File: src/rtl/mux_rr_arbiter_pkg.sv
// Shared constants and types for the round-robin mux arbiter.
// Holds the FSM encoding, the channel count and the LED bit map.
package mux_rr_arbiter_pkg;

  localparam int N = 4;

  typedef enum logic {
    IDLE  = 1'b0,
    GRANT = 1'b1
  } state_t;

  localparam int LED_GRANT_LSB = 0;
  localparam int LED_SEL_LSB   = 4;
  localparam int LED_OUT       = 6;
  localparam int LED_VALID     = 7;
  localparam int LED_PTR_LSB   = 8;

endpackage

File: src/rtl/mux_rr_arbiter_rr_pick4.sv
// Combinational round-robin picker: returns the first set mask bit
// starting at ptr and wrapping modulo 4, plus a flag if any bit is set.
module rr_pick4
  import mux_rr_arbiter_pkg::*;
(
  input  logic [N-1:0] mask,
  input  logic [1:0]   ptr,
  output logic [1:0]   idx,
  output logic         any
);

  logic [N-1:0] rot;

  // rot[k] is the request seen k places after ptr
  for (genvar gi = 0; gi < N; gi++) begin : g_rot
    assign rot[gi] = mask[2'(ptr + 2'(gi))];
  end

  always_comb begin
    idx = ptr;
    any = |mask;
    for (int i = N - 1; i >= 0; i--) begin
      if (rot[i]) idx = ptr + 2'(i);
    end
  end

endmodule

File: src/rtl/mux_rr_arbiter.sv
// Round-robin arbiter driving the select of a shared 4:1 mux line,
// with a minimum dwell per grant and status mirrored on the LED bank.
module mux_rr_arbiter
  import mux_rr_arbiter_pkg::*;
#(
  parameter int DWELL = 4
) (
  input  logic         clk,
  input  logic         reset,
  input  logic [N-1:0] req,
  input  logic [N-1:0] in,
  output logic [1:0]   select,
  output logic [N-1:0] grant,
  output logic         valid,
  output logic         out,
  output logic [9:0]   LED
);

  localparam int CW = $clog2(DWELL) + 1;
  localparam logic [CW-1:0] DWELL_M1 = CW'(DWELL - 1);

  state_t        state_q, state_d;
  logic [1:0]    ptr_q, ptr_d;
  logic [CW-1:0] count_q, count_d;
  logic [1:0]    select_q, select_d;
  logic [N-1:0]  grant_q, grant_d;
  logic          valid_q, valid_d;

  logic [N-1:0] owner_bit;
  logic [N-1:0] others;
  logic [N-1:0] pick_mask;
  logic [1:0]   pick_ptr;
  logic [1:0]   pick_idx;
  logic         pick_any;

  // In GRANT the picker only ever runs for a handover, so it always sees
  // the request set with the owner removed and starts just past the owner.
  always_comb begin
    owner_bit = N'(1) << select_q;
    others    = req & ~owner_bit;
    pick_mask = req;
    pick_ptr  = ptr_q;
    if (state_q == GRANT) begin
      pick_mask = others;
      pick_ptr  = select_q + 2'd1;
    end
  end

  rr_pick4 u_pick (
    .mask (pick_mask),
    .ptr  (pick_ptr),
    .idx  (pick_idx),
    .any  (pick_any)
  );

  always_comb begin
    state_d  = state_q;
    ptr_d    = ptr_q;
    count_d  = count_q;
    select_d = select_q;
    grant_d  = grant_q;
    valid_d  = valid_q;
    case (state_q)
      IDLE: begin
        grant_d = '0;
        valid_d = 1'b0;
        if (pick_any) begin
          select_d = pick_idx;
          grant_d  = N'(1) << pick_idx;
          valid_d  = 1'b1;
          count_d  = '0;
          state_d  = GRANT;
        end
      end
      GRANT: begin
        if (!req[select_q] || (count_q == DWELL_M1 && |others)) begin
          ptr_d   = select_q + 2'd1;
          count_d = '0;
          if (pick_any) begin
            select_d = pick_idx;
            grant_d  = N'(1) << pick_idx;
            valid_d  = 1'b1;
          end else begin
            grant_d = '0;
            valid_d = 1'b0;
            state_d = IDLE;
          end
        end else if (count_q != DWELL_M1) begin
          count_d = count_q + CW'(1);
        end
      end
      default: state_d = IDLE;
    endcase
  end

  always_ff @(posedge clk) begin
    if (reset) begin
      state_q  <= IDLE;
      ptr_q    <= '0;
      count_q  <= '0;
      select_q <= '0;
      grant_q  <= '0;
      valid_q  <= 1'b0;
    end else begin
      state_q  <= state_d;
      ptr_q    <= ptr_d;
      count_q  <= count_d;
      select_q <= select_d;
      grant_q  <= grant_d;
      valid_q  <= valid_d;
    end
  end

  assign select = select_q;
  assign grant  = grant_q;
  assign valid  = valid_q;
  assign out    = valid_q & in[select_q];

  assign LED[LED_GRANT_LSB +: N] = grant_q;
  assign LED[LED_SEL_LSB +: 2]   = select_q;
  assign LED[LED_OUT]            = out;
  assign LED[LED_VALID]          = valid_q;
  assign LED[LED_PTR_LSB +: 2]   = ptr_q;

endmodule

File: config.mk
export PLATFORM = ihp-sg13g2
export DESIGN_NAME = mux_rr_arbiter
export DESIGN_NICKNAME = d
export VERILOG_FILES = /design/src/rtl/mux_rr_arbiter_pkg.sv /design/src/rtl/mux_rr_arbiter_rr_pick4.sv /design/src/rtl/mux_rr_arbiter.sv
export SDC_FILE = /design/constraint.sdc
export NUM_CORES = 1
export LEC_CHECK = 0
export BUFFER_PORTS_ARGS = -buffer_cell sg13g2_buf_2
export CORE_MARGIN = 20
export CORE_UTILIZATION = 50
export DETAILED_ROUTE_END_ITERATION = 8
export HOLD_SLACK_MARGIN = 0.03
export PLACE_DENSITY = 0.73
export RECOVER_POWER = 25
export SYNTH_ARGS = -nofsm -noshare
export SYNTH_HDL_FRONTEND = slang
export SYNTH_SLANG_ARGS = --single-unit
File: constraint.sdc
create_clock -name clk -period 3.5 [get_ports clk]
set_input_delay 0.175 -clock clk [delete_from_list [all_inputs] [get_ports clk]]
set_output_delay 0.175 -clock clk [all_outputs]
set_load 0.01 [all_outputs]
Word level (Yosys, flattened, before mapping)
Cells that the tools add are included.
W data, S select, Z words.
Storage, ports and cells
  input bits: 10
  word-level logic and storage cells: 67
  flip-flop bits (word level): 13
  output and inout bits: 18
Operators by class
  shift operators: 2
  magnitude comparators: 5
  add/subtract/negate cells: 5
  bitwise logic cells: 4
  mux-type cells: 33
  equality and inequality tests: 5
  reduce and logical (&&, ||, !) cells: 7
Operators by type and width (count)
  $lt A2 B3 Y1 const B: 5
  $mux W2: 7
  $bmux W1 S2: 6
  $mux W4: 3
  $mux W1: 9
  $mux W3: 3
  $pmux W4 S2: 1
  $reduce_or A4 Y1: 2
  $shl A1 B2 Y4 const A: 2
  $pmux W3 S2: 1
  $add A2 B1 Y2 const B: 2
  $add A2 B2 Y2 const B: 2
  $and A4 B4 Y4: 1
  $not A4 Y4: 1
  $pmux W1 S2: 2
  $pmux W2 S2: 1
  $reduce_and A2 Y1: 2
  $add A3 B1 Y3 const B: 1
  $eq A3 B2 Y1 const B: 1
  $ne A3 B1 Y1 const B: 1
  $ne A3 B2 Y1 const B: 1
  $ne A2 B1 Y1 const B: 1
  $ne A2 B2 Y1 const B: 1
  $and A1 B1 Y1: 1
  other kinds (4): 4

Depth between registers and ports, before layout
  depth after elaboration: 14
  mapped depth: 8
  gate-level depth less buffers: 6

By module
A second synthesis with hierarchy kept.
Unflattened totals
  cells, all modules: 140
  area total of the unflattened synthesis: 1921.4 sq um
By module, submodules not included
  mux_rr_arbiter: cells an instance 121, seq. area each 636.9 sq um, times used 1, area each 1745.5 sq um
  rr_pick4: cells an instance 19, seq. area each 0.0 sq um, times used 1, area each 175.9 sq um

Worst setup path after synthesis
Ideal clock, no wire load.
  path kind: register -> register
  start point: register select_q[0] (netlist: select[0])
  end point: register grant_q[2] (netlist: grant[2])
  slack: 2.264 ns
  library setup time: 0.117 ns
  data required time: 3.383 ns
  period minus slack after synthesis: 1.236 ns
  buffers on the path: 2
  arrival time: 1.119 ns
  stages on the path, launching flop included: 8
  path through: dfrbpq_1 -> buf_8 -> mux4_1 -> and2_1 -> buf_1 -> a21o_1 -> nor4_1 -> a21o_1
On the way
  cells in the longest elaborated chain, start to end: 14
  elaborated cells on any way between the ends: 33
  classes of those cells: add/sub (4); eq/ne (1); shift (2); mux (19); bitwise (2); reduce/logical (5)
Ends and longest elaborated chain
  start, declared: RTL line mux_rr_arbiter.sv:25  | logic [1:0] select_q, select_d;
  start signal, assigned: RTL line mux_rr_arbiter.sv:108  | select_q <= select_d;
  parallel branches: the longest is 14 deep, another holds $add A2 B1 Y2
  end signal, assigned: RTL line mux_rr_arbiter.sv:109  | grant_q <= grant_d;
  end, declared: RTL line mux_rr_arbiter.sv:26  | logic [N-1:0] grant_q, grant_d;
Parallel ways; which one is timed is not known. The select of a mux whose other input is x is not followed.
A chain may end at the register's enable or synchronous reset.

Final worst setup path
  start point: register select_q[0] (netlist: select[0])
  end point: register grant_q[1] (netlist: grant[1])
The elaborated chain is that of the path after synthesis.

==> run summary <==
Post-CTS repair changed the size of 0 cells. The share of Yosys cell area claimed by the top area cell type works out to 31.2%. The wire length per cell is 21.8 µm, and the gate count of the mapped netlist is 148. At the worst endpoint, the arrival time is 1740 ps. The critical path is of the register to register type. Once detail routing completed, the nets flagged for antenna violations numbered 0.

In the final layout, the share of cells above drive strength 1 is 13.6%. Final estimated routing congestion in global placement: 0.569. The total leakage power is 106 nW.

IR analysis of the VDD net gives a maximum drop of 2.19 mV. The endpoint identified for the worst register-to-register timing path is grant[1]. The run gives 86.2% as the remaining max-slew budget at the tightest pin. The worst setup path is captured at a register. The overall power was 0.000453 W; the die span in x was 104 µm. The fmax was 591 MHz; the global route total overflow was 0. After filler insertion, the fill cell instance count of the layout stands at 228. Across all hold checks on the routed design, the worst slack comes to 178 ps. The final routed DRC violation total was 0; the setup-violating endpoint count in the final report was 0.

At the later pin of the worst-skew pair, clock insertion delay measures 170 ps. Deepest level of the CTS H-tree: 1. In this run, synthesis produced a sequential element count of 13.

The final net count was 195. The mean instance size in the synthesized netlist is 13.8 µm². Summed over all instances, the cell type with the most area after synthesis is dfrbpq_1. The hold violation total from the final report was 0; the detailed-placement wirelength estimate was 3260 µm.

The worst path meets setup with 1810 ps of slack. After clock tree synthesis, the flow added hold-fix buffers numbering 0. Measured on the finished design, the core utilization comes to 59.0%. The main flop type after synthesis was dfrbpq_1. Entering global routing, the biggest net connects 9 pins.

The startpoint identified for the worst hold timing path is reset. The actual slew at the worst max-slew pin is 347 ps, and the power per standard cell area is 200 nW/µm². The number of max-cap violations came out at 0. Prior to clock tree synthesis, the placed netlist has a worst setup slack of 1860 ps.

The count of cells along the worst register-to-register path works out to 8. The logs give 3830 µm² for the placeable core region and 5.41% for the overall global routing resource usage. For the number of antenna repair diodes, the log shows 0. Final critical-path required period: 1690 ps.

The slowest library cell on the worst path was nor3_1. The longest individual stage delay on the worst path was 310 ps; the largest fanout on the critical path was 8. TritonCTS built the clock tree. Traced cell by cell, the critical path runs through buf_1, buf_1, nand2_1, o21ai_1, a22oi_1, nor3_1, nand3_1, a21oi_1. Start point of the critical path: select[0]. The flow ran to the end, and the final reports show no timing, DRC or antenna violations.

In this run the count of I/O pins placed on the die edge is 28. The count of buffers added on input and output ports is 27. STA classifies the critical path startpoint as a register. The longest clock path from root to sink contains 2 buffers. The run gives 1 as the number of warning messages in the yosys log. The startpoint of the worst-slack reg-to-reg timing path is select[0]. The detailed router placed 1102 vias in this run.

The number of max-slew violations in the final report is 0, and the final wirelength is 4010 µm. In this run the worst hold path is classified as input port to register. The starting density of the core was 53.2%; the number of iterations in the first detailed-routing pass was 4. The area added between synthesis and finish is 10.9%, and the setup clock skew after layout is 3.40 ps.

The number of buffers inserted during clock tree synthesis came out at 3. The worst path uses 48.3% of the clock period. Once the clock tree was built, the setup fixing pass inserted 0 buffers. By area the synthesized netlist is led by dfrbpq_1, mux2_1, a21oi_1. The clock sink count is 13, and the vertical die dimension is 104 µm.

The capturing instance or port of the critical path is grant[1]. By instance count, the cell type seen most on the critical path is buf_1. After detailed routing, the number of vias per cell comes to 5.99. The full die area was 10800 µm². The clock transition at the register clock pins on the worst setup and hold paths after CTS is 70 ps, and the netlist area before placement is 2040 µm². Setup repair after global routing left no endpoint under its margin. The first routing iteration left 60 violations. The number of global-route vias before repair came out at 1144. The clock tree root buffer cell was buf_2. Standard-cell row count: 16.

The design received a total of 0 well taps at floorplan. After synthesis, flip-flops and latches occupy 31.2% of the total area. The run gives 31 as the post-synthesis cell type count.

The setup TNS is 0 ps, and the initial antenna violation count is 0. The max-fanout violation count was 0; the global-route wire length before repair was 6710 µm. STA puts the critical path data required time at 3550 ps. For flop-to-flop paths, the worst setup slack is 1810 ps.
[layout make-up]
type	instances	area [µm²]	share of cell area, %
Clock buffer	3	27.2	1.20
Clock inverter	1	5.44	0.241
Timing Repair Buffer	38	312	13.8
Sequential cell	13	637	28.1
Tie cell	13	94.3	4.17
Inverter	8	43.5	1.92
Multi-Input combinational cell	108	1140	50.5
[power by group]
group,internal (W),switching [W]
registers,0.000225,0.00000999
clock network,0.0000181,0.0000290
logic,0.0000789,0.0000917
[cells in the final DEF, fill, tap and decap left out, types with 2 or more instances in the layout]
master / synthesis / routed
mux4_1: 2 / 2
nor3_1: 10 / 10
tiehi: 1 / 13
buf_2: 3 / 23
mux2_1: 6 / 6
nand4_1: 2 / 2
nand2b_1: 5 / 5
o21ai_1: 10 / 10
or4_1: 2 / 2
nor2_1: 12 / 12
or2_1: 3 / 3
nor4_1: 2 / 2
buf_1: 10 / 18
a22oi_1: 3 / 3
a21oi_1: 11 / 11
a21o_1: 3 / 3
and2_1: 7 / 7
nand3_1: 5 / 5
nand2_1: 4 / 4
inv_1: 8 / 9
nor2b_1: 11 / 11
dfrbpq_1: 13 / 13
a221oi_1: 4 / 4
[synthesized netlist by cell type (all sizes together), types with 3 or more instances]
master  count
a21o        3
a21oi      11
a221oi      4
a22oi       3
and2        7
buf        18
dfrbpq     13
inv         8
mux2        6
nand2       5
nand2b      5
nand3       5
nor2       12
nor2b      12
nor3       10
o21ai      10
or2         3
[metrics by stage]
| step | std cells | instance area [µm²] |
|---|---|---|
| finish | 184 | 2260 |
| CTS | 184 | 2280 |
| detailed placement | 180 | 2240 |
| global route | 184 | 2260 |
| floorplan | 160 | 2130 |
| global placement | 180 | 2240 |
[metal layers]
| metal | vias up | GRT usage (%) | wire [µm] |
|---|---|---|---|
| Metal5 | - | 0 | 0 |
| Metal4 | 0 | 0 | 39 |
| Metal3 | 12 | 8.64 | 1920 |
| Metal2 | 512 | 13.7 | 2060 |
| Metal1 | 578 | - | - |
[worst min-delay path by stage]
stage          cells after the start          to  slack, ps
4_1_cts                            2   select[1]        170
3_3_place_gp                       2  count_q[2]        280
6_report                           2   select[1]        180
2_1_floorplan                      2  count_q[2]        260
3_5_place_dp                       2  count_q[2]        280
5_1_grt                            2   select[1]        170
[state kept, by name (all words and copies together) (netlist names)]
register and count:
grant 4, state_q 1, valid 1, select 2, count_q 3, ptr_q 2
[kinds of logic after synthesis]
group / share of synthesized area (%)
AND/OR/NAND/NOR: 30.6
other: 0.356
flip-flops: 31.2
XOR/XNOR: 0.712
buffers and inverters: 12.4
AO/OA/AOI/OAI: 15.7
multiplexers: 9.08
[worst max-delay path: cells and delay by family (launching register included)]
family | cells | cell delay (ps)
AOI/OAI and AO/OA | 3 | 290
DFF | 1 | 220
and+or+nand+nor | 3 | 660
buffers and inverters | 2 | 400
No activity file was read; power rests on OpenSTA's default activity.
